### config.mk
export PLATFORM = asap7
export DESIGN_NAME = vec_logger
export DESIGN_NICKNAME = d
export VERILOG_FILES = /design/src/rtl/vec_log_pkg.sv /design/src/rtl/vec_log_fifo.sv /design/src/rtl/vec_logger.sv
export SDC_FILE = /design/constraint.sdc
export NUM_CORES = 1
export LEC_CHECK = 0
export BUFFER_PORTS_ARGS = -buffer_cell BUFx3_ASAP7_75t_R
export CAP_MARGIN = 15
export CORE_AREA = 0.5 0.5 16.6 16.8
export CORNER = BC
export DETAILED_ROUTE_END_ITERATION = 16
export DIE_AREA = 0 0 17.1 17.3
export PLACE_DENSITY = 0.53
export SLEW_MARGIN = 0
export SYNTH_ARGS = -nofsm -noshare
export SYNTH_HDL_FRONTEND = slang
export SYNTH_SLANG_ARGS = --single-unit
### constraint.sdc
# times in ps, capacitances in fF
create_clock -name clk -period 530 [get_ports clk]
set_input_delay 26.5 -clock clk [delete_from_list [all_inputs] [get_ports clk]]
set_output_delay 26.5 -clock clk [all_outputs]
set_load 5 [all_outputs]
### src/rtl/vec_log_pkg.sv
// Shared record layout and defaults for the vector logger.
// Records are {err, i[3:0], s[1:0], y}.
package vec_log_pkg;

  localparam int REC_W     = 8;
  localparam int ERR_BIT   = 7;
  localparam int I_MSB     = 6;
  localparam int I_LSB     = 3;
  localparam int S_MSB     = 2;
  localparam int S_LSB     = 1;
  localparam int Y_BIT     = 0;
  localparam int CNT_W_DEF = 16;

  function automatic logic [REC_W-1:0] pack_rec(
    input logic       err,
    input logic [3:0] i,
    input logic [1:0] s,
    input logic       y
  );
    logic [REC_W-1:0] r;
    r                = '0;
    r[ERR_BIT]       = err;
    r[I_MSB:I_LSB]   = i;
    r[S_MSB:S_LSB]   = s;
    r[Y_BIT]         = y;
    return r;
  endfunction

endpackage

### src/rtl/vec_log_fifo.sv
// First-word-fall-through FIFO with flush.
// Pointers carry one extra bit to tell full from empty.
module vec_log_fifo
  import vec_log_pkg::*;
#(
  parameter int DEPTH = 8,
  parameter int W     = REC_W
) (
  input  logic                   clk,
  input  logic                   rst_n,
  input  logic                   flush,
  input  logic                   push,
  input  logic                   pop,
  input  logic [W-1:0]           din,
  output logic [W-1:0]           dout,
  output logic                   full,
  output logic                   empty,
  output logic [$clog2(DEPTH):0] level
);

  localparam int AW = $clog2(DEPTH);

  logic [W-1:0] mem [DEPTH];
  logic [AW:0]  wptr_q, wptr_d;
  logic [AW:0]  rptr_q, rptr_d;
  logic         do_push, do_pop;

  assign empty = (wptr_q == rptr_q);
  assign full  = (wptr_q[AW] != rptr_q[AW]) &&
                 (wptr_q[AW-1:0] == rptr_q[AW-1:0]);
  assign level = wptr_q - rptr_q;

  assign do_pop  = pop && !empty;
  assign do_push = push && (!full || do_pop);

  // Empty FIFO shows zero rather than stale memory.
  assign dout = empty ? '0 : mem[rptr_q[AW-1:0]];

  always_comb begin
    wptr_d = wptr_q;
    rptr_d = rptr_q;
    if (flush) begin
      wptr_d = '0;
      rptr_d = '0;
    end else begin
      if (do_push) wptr_d = wptr_q + 1'b1;
      if (do_pop)  rptr_d = rptr_q + 1'b1;
    end
  end

  always_ff @(posedge clk or negedge rst_n) begin
    if (!rst_n) begin
      wptr_q <= '0;
      rptr_q <= '0;
    end else begin
      wptr_q <= wptr_d;
      rptr_q <= rptr_d;
    end
  end

  always_ff @(posedge clk) begin
    if (!flush && do_push) mem[wptr_q[AW-1:0]] <= din;
  end

endmodule

### src/rtl/vec_logger.sv
// Captures applied mux vectors, compares y against expected,
// queues packed records and keeps saturating pass/fail counters.
module vec_logger
  import vec_log_pkg::*;
#(
  parameter int DEPTH = 8,
  parameter int CNT_W = CNT_W_DEF
) (
  input  logic                   clk,
  input  logic                   rst_n,
  input  logic                   clr,
  input  logic                   cap_valid,
  input  logic [3:0]             cap_i,
  input  logic [1:0]             cap_s,
  input  logic                   cap_y,
  input  logic                   cap_exp,
  output logic                   out_valid,
  output logic [REC_W-1:0]       out_data,
  input  logic                   out_ready,
  output logic [$clog2(DEPTH):0] level,
  output logic [CNT_W-1:0]       vec_count,
  output logic [CNT_W-1:0]       err_count,
  output logic                   ovf
);

  logic             err;
  logic             push, pop;
  logic             full, empty;
  logic             drop;
  logic [REC_W-1:0] rec;
  logic [CNT_W-1:0] vec_q, vec_d;
  logic [CNT_W-1:0] err_q, err_d;
  logic             ovf_q, ovf_d;

  assign err  = cap_y ^ cap_exp;
  assign rec  = pack_rec(err, cap_i, cap_s, cap_y);
  assign push = cap_valid && !clr;
  assign pop  = out_ready && !clr;
  assign drop = push && full && !(pop && !empty);

  vec_log_fifo #(
    .DEPTH (DEPTH),
    .W     (REC_W)
  ) u_fifo (
    .clk   (clk),
    .rst_n (rst_n),
    .flush (clr),
    .push  (push),
    .pop   (pop),
    .din   (rec),
    .dout  (out_data),
    .full  (full),
    .empty (empty),
    .level (level)
  );

  assign out_valid = !empty;

  always_comb begin
    vec_d = vec_q;
    err_d = err_q;
    ovf_d = ovf_q;
    if (clr) begin
      vec_d = '0;
      err_d = '0;
      ovf_d = 1'b0;
    end else begin
      if (push && vec_q != '1)        vec_d = vec_q + CNT_W'(1);
      if (push && err && err_q != '1) err_d = err_q + CNT_W'(1);
      if (drop)                       ovf_d = 1'b1;
    end
  end

  always_ff @(posedge clk or negedge rst_n) begin
    if (!rst_n) begin
      vec_q <= '0;
      err_q <= '0;
      ovf_q <= 1'b0;
    end else begin
      vec_q <= vec_d;
      err_q <= err_d;
      ovf_q <= ovf_d;
    end
  end

  assign vec_count = vec_q;
  assign err_count = err_q;
  assign ovf       = ovf_q;

endmodule

==> flow_summary.ini, run 1 <==
[cts]
clk_pin_slew_worst_paths_ps = 23
cts.sinks = 105
tritoncts = built
holdBufCountCts = 12
cts_setup_buffers = 0
clk_latency_ps = 52
cts_resized = 0
clockBufferDepth = 2
cts_htree_levels = 3
cts_made_buffers = 9
clockRootBuffer = BUFx4

[floorplan]
die_w_um = 17.1
io_pins = 59
die-area_um2 = 296
core-area_um2 = 260
die_h_um = 17.3
initial_utilization = 0.313
rows = 60

[job]
maxCapViolations = 0

[pwr]
pwr_density_cell_nw_per_um2 = 8470
p_leak_nw = 52.8
vdd_drop_max_uv = 3450

[routing]
wl_m2_um = 758
route.m3.wl_um = 825
routed_wl_um = 1720
via_per_inst = 6.89
drc = 0
ant_nets = 0
wl_per_cell_um = 2.09
drtPass1Iterations = 3
wl_m4_um = 114
drt_iter0_drc = 66
highest_layer = M5
via_count = 5676

[global_route]
grt_pass1_vias = 5321
track_usage = 0.0712
grt.overflow.total = 0
grt_max_degree = 68
grt_pass1_wl_um = 2710

[timing]
slew_violations = 0
setup_viol = 0
fmax_mhz = 2920
skew_ps = 4.70
period_share = 0.645
tightest_slew_ps = 154
rsz0062_at_grt = no
setup_tns_ps = 0
relSlewSlack = 0.519
hold_viol = 0
post-route-min-period_ps = 342

[yosys]
synth_area_leaders = DFFHQNx1, DFFASRHQNx1, NAND2x1, OA21x2, OA211x2
yosysSeqAreaShare = 0.421
synth.top_cell.area_share = 0.230
yosys.area.top_type = DFFHQNx1
ys_types = 37
synth_ff_type = DFFHQNx1
yosysMostFrequentCell = NAND2x1
ys_ff_latch = 105
syn_inst = 617
yosys_warnings = 1
syn_area_per_cell_um2 = 0.132
synth_async_sr_flop_share = 0.390
syn-cell-area_um2 = 81.2
synth_common_cells = NAND2x1, INVx1, DFFHQNx1, OA21x2, DFFASRHQNx1

[place]
numPortBuffers = 58
place_congestion = 0.541
place_area_um2 = 88.3
hpwl_um = 1150

[layout]
fin_util = 0.351
layout-drive-gt1-share = 0.339
stdcell_area_um2 = 91.2
layout.nets = 714
area_growth_syn_to_layout_pct = 12.3
n_antenna_cell = 0

[worst_setup_path]
crit_buf_inv = 2
path_cells = INVx1 -> OA211x2 -> OR3x1 -> AND3x1 -> BUFx3
cp-start-kind = register
arrival_ps = 315
critical_path_class = register to output port
cp_max_fo = 19
end_kind = output port
crit_required_ps = 503
crit_family = flip-flops
max_stage_delay_ps = 83
cp_slowest_cell = DFFASRHQNx1

[min_path]
hold_path.class = input pin to asynchronous set/reset pin

[status]
status = finished clean
-- per-stage QoR --
stage	setup WS [ps]	cells	hold WS, ps	total power [mW]
after floorplan	294	657	9.60	0.551
after detailed placement	219	796	35.6	0.598
final	188	824	1.45	0.773
after CTS	187	824	1.09	0.778
after global placement	223	796	35.7	0.596
after global routing	174	824	0.459	0.797
-- per-layer routing --
metal  vias up  GRT usage
M2        3185      0.174
M1        2197          -
M4          29     0.0183
M5           0     0.0142
M7           -          0
M6           0          0
M3         265      0.141
-- cell usage in the layout, fill, tap and decap left out, types with 3 or more instances in the layout --
cell type    count
AND4x1          11
INVx1           78
BUFx3           60
OR2x2            5
AO21x1          19
OA211x2         37
BUFx4            9
OR4x1           23
AOI211x1         3
TIEHIx1         41
OAI21x1          8
DFFHQNx1        64
AND5x1           3
OR5x1            7
AND3x1          23
DFFASRHQNx1     41
NOR2x1          15
OA21x2          64
AND2x2          20
BUFx2           13
NAND2x1         82
OR3x1           36
XOR2x2           6
XNOR2x2         14
-- area by class of cell --
type | instances | area [um2]
fillers | 1246 | 169
multi-input cells | 392 | 40.1
clock inverters | 3 | 0.481
inverters | 78 | 3.41
clock buffers | 13 | 1.57
tie cells | 41 | 1.79
repair buffers | 72 | 6.12
well taps | 120 | 3.50
flip-flops and latches | 105 | 34.2
-- where the power goes --
part	leakage (nW)	internal, mW	switching, mW
Sequential	13.4	0.312	0.0291
Clock	1.49	0.0783	0.106
Combinational	37.9	0.123	0.125
Total	52.8	0.513	0.260
-- worst min-delay path: stages --
cell,delay (ps)
BUFx2,10
BUFx2,11
BUFx3,25
-- state kept, by name (all words and copies together) (netlist names) --
register,cells
err_count,16
ovf,1
u_fifo.mem,64
u_fifo.rptr_q,4
u_fifo.wptr_q,4
vec_count,16
-- path summary, 6_finish.rpt --
kind,from,to,slack [ps],cells past startpoint
setup / recovery,u_fifo.rptr_q[1]$_DFFE_PN0P_,out_data[7],188,5
hold / removal,rst_n,err_count[3]$_DFFE_PN0P_,1,3
setup reg to reg,u_fifo.rptr_q[0]$_DFFE_PN0P_,u_fifo.mem[1][7]$_DFFE_PP_,220,6
hold reg to reg,u_fifo.mem[1][7]$_DFFE_PP_,u_fifo.mem[1][7]$_DFFE_PP_,36,1
max in group asynchronous,rst_n,vec_count[13]$_DFFE_PN0P_,477,4
min in group clk,cap_valid,ovf$_DFFE_PN0P_,3,3
-- kinds of logic after synthesis --
kind of cell,synth area share
AO/OA/AOI/OAI,0.182
XOR/XNOR,0.0416
adder cells (fa/ha/maj),0.00503
buffers and inverters,0.0842
flip-flops,0.421
other,0.000539
AND/OR/NAND/NOR,0.266
Note: power is estimated with default switching activity, not from simulation.
==> run 2: changes to the inputs <==
- ABC_AREA: not set -> 1
- CORE_AREA: 0.5 0.5 16.6 16.8 -> 0.5 0.5 18.9 19.1
- DIE_AREA: 0 0 17.1 17.3 -> 0 0 19.4 19.6
- clock period: 530 -> 350 ps (I/O delays scaled with it)
==> run 2 against run 1 <==
  * The flow now finishes with violations (negative hold slack)
  * Clock power increased by 86%
  * Register-to-register slack got worse by 130 ps
  * Synthesized cell count increased by 31%
  * Worst hold slack got worse by 3.2 ps
  * Die area increased by 29%
  * Critical path depth increased by 1
  * Sequential share of layout area decreased by 8.3 points
  * Via count increased by 18%
  * First-iteration DRC count increased by 55%
==> flow_summary.ini, run 2 <==
[pwr]
vdd_drop_max_uv = 3710
pwr_density_cell_nw_per_um2 = 17900
p_leak_nw = 66.7

[place]
place_congestion = 0.527
place_area_um2 = 113
numPortBuffers = 58
hpwl_um = 1450

[global_route]
track_usage = 0.0684
grt_pass1_vias = 6054
grt.overflow.total = 0
grt_pass1_wl_um = 3270
grt_max_degree = 55

[yosys]
yosysMostFrequentCell = INVx1
ys_ff_latch = 105
synth_area_leaders = DFFHQNx1, DFFASRHQNx1, OAI21x1, NAND3x1, NAND2x1
yosysSeqAreaShare = 0.320
synth.top_cell.area_share = 0.174
yosys.area.top_type = DFFHQNx1
yosys_warnings = 1
syn_area_per_cell_um2 = 0.132
syn-cell-area_um2 = 107
synth_common_cells = INVx1, NAND2x1, OAI21x1
synth_ff_type = DFFHQNx1
syn_inst = 810
synth_async_sr_flop_share = 0.390
ys_types = 29

[cts]
clockBufferDepth = 2
clk_latency_ps = 52
cts_htree_levels = 3
cts_made_buffers = 9
clockRootBuffer = BUFx4
cts_resized = 0
clk_pin_slew_worst_paths_ps = 25
cts.sinks = 105
tritoncts = built

[worst_setup_path]
path_cells = BUFx3 -> INVx1 -> FAx1 -> FAx1 -> XNOR2x2 -> BUFx3
reg2reg_depth = 7
crit_family = buffers and inverters
max_stage_delay_ps = 56
cp_max_fo = 21
crit_required_ps = 333
arrival_ps = 293
crit_buf_inv = 3
cp-start-kind = register
cp_slowest_cell = INVx1
critical_path_class = register to output port
timing.critical_path.depth = 6
end_kind = output port

[timing]
hold_ws_ps = -1.79
period_share = 0.886
slew_violations = 0
rsz0062_at_grt = no
setup_viol = 0
hold_viol = 2
relSlewSlack = 0.473
setup_tns_ps = 0
post-route-min-period_ps = 310
tightest_slew_ps = 169
fmax_mhz = 3220
skew_ps = 4.66

[layout]
layout-drive-gt1-share = 0.238
stdcell_area_um2 = 117
largest_reg_flops = 64
layout.nets = 913
layout_commonest_cell = INVx1
area_growth_syn_to_layout_pct = 9.46
n_antenna_cell = 0
final_cell_mix = INVx1, NAND2x1, OAI21x1

[job]
maxCapViolations = 0

[routing]
via_count = 6675
via_per_inst = 6.42
route.m3.wl_um = 1030
drtPass1Iterations = 2
highest_layer = M5
drt_iter0_drc = 102
wl_per_cell_um = 2.00
wl_m2_um = 924
drc = 0
ant_nets = 0
routed_wl_um = 2080
wl_m4_um = 70

[floorplan]
die-area_um2 = 380
die_w_um = 19.4
die_h_um = 19.6
core-area_um2 = 337
initial_utilization = 0.317
rows = 68
io_pins = 59

[status]
violations = negative hold slack
status = finished with violations

[min_path]
hold_path.class = input pin to asynchronous set/reset pin
-- run 2: final timing paths --
check	to	slack, ps	start
worst max register to register	err_count[4]$_DFFE_PN0P_	94	err_count[0]$_DFFE_PN0P_
worst max-delay path	level[3]	40	u_fifo.rptr_q[1]$_DFFE_PN0P_
worst min register to register	vec_count[8]$_DFFE_PN0P_	43	vec_count[8]$_DFFE_PN0P_
worst min-delay path	err_count[10]$_DFFE_PN0P_	-2	rst_n
min in group clk	u_fifo.mem[3][5]$_DFFE_PP_	7	cap_i[2]
max in group asynchronous	vec_count[8]$_DFFE_PN0P_	303	rst_n
-- run 2: cells by family (layout without fill, tap and decap cells) --
family                     Yosys count  in the layout  share of synthesized area
DFF                                105            105                      0.320
other                                1             41                   0.000409
and+or+nand+nor                    293            293                      0.326
adders and majority gates            2              2                    0.00381
xor gates and xnor gates            27             27                     0.0406
AOI/OAI and AO/OA                  202            202                      0.199
buffers and inverters              180            233                      0.110
-- run 2: what timing repair did --
action | 4_1_cts | 5_1_grt
endpoints found under the hold margin | 110 | 0
setup buffers | 0 | 0
hold buffers | 14 | 0
-- run 2: final cells by class --
type	instances	area, um2
Tie cell	41	1.79
Tap cell	136	3.97
Fill cell	1666	220
Timing Repair Buffer	85	7.41
Clock inverter	4	0.816
Sequential cell	105	34.2
Inverter	132	5.93
Clock buffer	12	2.03
Multi-Input combinational cell	524	61.0
-- run 2: worst min-delay path: cells and delay by family --
family	cells	cell delay [ps]
buffers and inverters	3	66
-- run 2: stage by stage --
step	util	power, mW	setup slack [ps]	hold WS, ps	instances
global placement	0.336	1.77	96.4	33.6	1009
floorplan	-	1.61	133	0.597	850
global route	0.347	2.17	27.4	3.00	1039
finish	0.347	2.10	39.8	-1.79	1039
CTS	0.347	2.11	39.6	3.94	1039
detailed placement	0.336	1.77	94.9	33.7	1009
-- run 2: power breakdown --
| group | internal [mW] | switching (mW) | total, mW |
|---|---|---|---|
| Combinational | 0.420 | 0.671 | 1.09 |
| Clock | 0.167 | 0.176 | 0.343 |
| Sequential | 0.597 | 0.0654 | 0.663 |
-- run 2: routing by layer --
layer,global-route usage,up-vias
M1,-,2654
M2,0.170,3765
M3,0.135,192
M4,0.0113,64
M5,0.0166,0
M6,0,0
M7,0,-
==> run 3: changes to the inputs <==
- CORE_AREA: 0.5 0.5 18.9 19.1 -> 0.5 0.5 18.3 18.5
- DIE_AREA: 0 0 19.4 19.6 -> 0 0 18.8 19
- PLACE_DENSITY: 0.53 -> 0.52
- SYNTH_HIERARCHICAL: not set -> 1
- SYNTH_MINIMUM_KEEP_SIZE: not set -> 0
==> run 3 against run 2 <==
  * The flow now finishes without violations
  * Clock skew is 0.99 ps higher
  * Sequential power down 26%
  * First-iteration DRC count grew 26%
  * Critical path type unchanged
  * Critical endpoint is now level[2]
  * Largest power group is now registers
  * Highest routed layer unchanged
==> flow_summary.ini, run 3 <==
[pwr]
seq_power_share = 0.452
p_clk_frac = 0.239
vdd_drop_max_uv = 2430
pwr_density_cell_nw_per_um2 = 9810
sw_frac_of_total = 0.369
p_int_mw = 0.687
p_leak_nw = 61.4
p_sw_mw = 0.401
combPwrFrac = 0.309

[global_route]
grt_pass1_wl_um = 3290
grt_max_degree = 47
track_usage = 0.0746
grt_pass1_vias = 6170
grt.overflow.total = 0

[cts]
clk_latency_ps = 55
clockBufferDepth = 2
clk_pin_slew_worst_paths_ps = 23
cts_made_buffers = 9
cts.sinks = 105
clockRootBuffer = BUFx4
cts_resized = 0
tritoncts = built
cts_htree_levels = 3
cts_setup_buffers = 0

[min_path]
hold_path.class = input pin to register

[layout]
area.sequential_um2 = 34.2
final_cell_mix = NAND2x1, INVx1, NOR2x1
layout.nets = 906
area_growth_syn_to_layout_pct = 11.6
multiInputGateArea_um2 = 56.6
final_cells = 1028
layout_commonest_cell = NAND2x1
fin_util = 0.351
stdcell_area_um2 = 111
layout-drive-gt1-share = 0.240
largest_reg_flops = 64
fillCellCount = 1626
n_antenna_cell = 0

[timing]
period_share = 0.926
skew_ps = 5.64
hold_ws_ps = 7.58
fmax_mhz = 3090
relSlewSlack = 0.511
hold_viol = 0
rsz0062_at_grt = no
slew_violations = 0
tightest_slew_ps = 157
setup_viol = 0
post-route-min-period_ps = 324
setup_tns_ps = 0

[floorplan]
die-area_um2 = 357
initial_utilization = 0.315
die_h_um = 19
die_w_um = 18.8
rows = 66
core-area_um2 = 316
io_pins = 59

[routing]
route.m3.wl_um = 1040
drc = 0
ant_nets = 0
via_per_inst = 6.43
highest_layer = M5
routed_wl_um = 2090
drt_iter0_drc = 129
wl_per_cell_um = 2.04
drtPass1Iterations = 2
via_count = 6614
wl_m2_um = 914
wl_m4_um = 107

[yosys]
yosys.area.top_type = DFFHQNx1
synth_async_sr_flop_share = 0.390
ys_ff_latch = 105
ys_types = 34
synth_common_cells = NAND2x1, INVx1, NOR2x1
synth_ff_type = DFFHQNx1
syn_inst = 784
syn_area_per_cell_um2 = 0.127
syn-cell-area_um2 = 99.3
yosysSeqAreaShare = 0.344
synth.top_cell.area_share = 0.188
yosysMostFrequentCell = NAND2x1
synth_area_leaders = DFFHQNx1, DFFASRHQNx1, NAND2x1, OAI21x1, NOR2x1
yosys_warnings = 33

[place]
place_area_um2 = 107
numPortBuffers = 58
dp_cells = 985
hpwl_um = 1540
place_congestion = 0.531

[worst_setup_path]
arrival_ps = 306
crit_family = adder cells
critical_path_class = register to output port
crit_required_ps = 333
crit_buf_inv = 3
max_stage_delay_ps = 79
cp_slowest_cell = DFFASRHQNx1
cp_max_fo = 12
cp-start-kind = register
path_cells = INVx1 -> FAx1 -> FAx1 -> INVx1 -> BUFx3
end_kind = output port

[status]
status = finished clean

[job]
maxCapViolations = 0
run 3: cell count changes after synthesis, moves of 9 or more:
cell,previous run,this run
AND3x1,7,42
AOI211x1,0,9
INVx1,124,98
NAND2x2,53,9
NAND3x1,58,26
NOR2x1,50,80
OA21x2,3,34
OAI21x1,97,67
run 3: routing by layer:
metal,vias to the layer above,global-route usage
M4,33,0.0196
M1,2681,-
M2,3698,0.179
M3,202,0.150
M7,-,0
M5,0,0.0143
M6,0,0
run 3: tightest hold or removal path: cells and delay by family:
family	cells	cell delay [ps]
buffers and inverters	2	23
and+or+nand+nor	2	17
AOI/OAI and AO/OA	1	15
run 3: final timing paths:
check | end | depth (start not counted) | slack, ps | from
worst max-delay path | level[2] | 5 | 26 | u_fifo/rptr_q[1]$_DFFE_PN0P_
worst min register to register | vec_count[2]$_DFFE_PN0P_ | 1 | 42 | vec_count[2]$_DFFE_PN0P_
min in group asynchronous | vec_count[0]$_DFFE_PN0P_ | 3 | 8 | rst_n
max in group asynchronous | err_count[10]$_DFFE_PN0P_ | 3 | 305 | rst_n
worst max register to register | u_fifo/mem[0][0]$_DFFE_PP_ | 8 | 78 | u_fifo/rptr_q[2]$_DFFE_PN0P_
worst min-delay path | vec_count[12]$_DFFE_PN0P_ | 5 | 8 | cap_valid
run 3: cell families (layout without fill, tap and decap cells):
kind of cell,count (synthesis),in the layout,synth area share
other,2,41,0.000881
AO/OA/AOI/OAI,213,213,0.229
AND/OR/NAND/NOR,298,298,0.296
buffers and inverters,139,212,0.0845
XOR/XNOR,25,25,0.0405
adder cells (fa/ha/maj),2,2,0.00411
flip-flops,105,105,0.344
run 3: area by class of cell:
class / count / area share
Tie cell: 41 / 0.0162
Inverter: 102 / 0.0412
Clock inverter: 4 / 0.00579
Clock buffer: 12 / 0.0110
Multi-Input combinational cell: 538 / 0.511
Tap cell: 132 / 0.0347
Timing Repair Buffer: 94 / 0.0717
Sequential cell: 105 / 0.309
run 3: stage by stage:
stage	setup slack, ps	power [mW]
2_1_floorplan	124	0.775
3_3_place_gp	87.7	0.839
3_5_place_dp	86.3	0.839
4_1_cts	24.7	1.10
5_1_grt	14.7	1.13
6_report	26.1	1.09
run 3: power groups by stage:
stage	Sequential (mW)	Clock, mW	Combinational [mW]
3_3_place_gp	0.508	0	0.331
3_5_place_dp	0.508	0	0.331
6_report	0.492	0.259	0.336
2_1_floorplan	0.497	0	0.278
5_1_grt	0.495	0.281	0.352
4_1_cts	0.492	0.268	0.339
run 3: timing repair:
action,CTS,global route
hold buffers,27,0
setup endpoints to repair,0,0
endpoints found under the hold margin,91,0
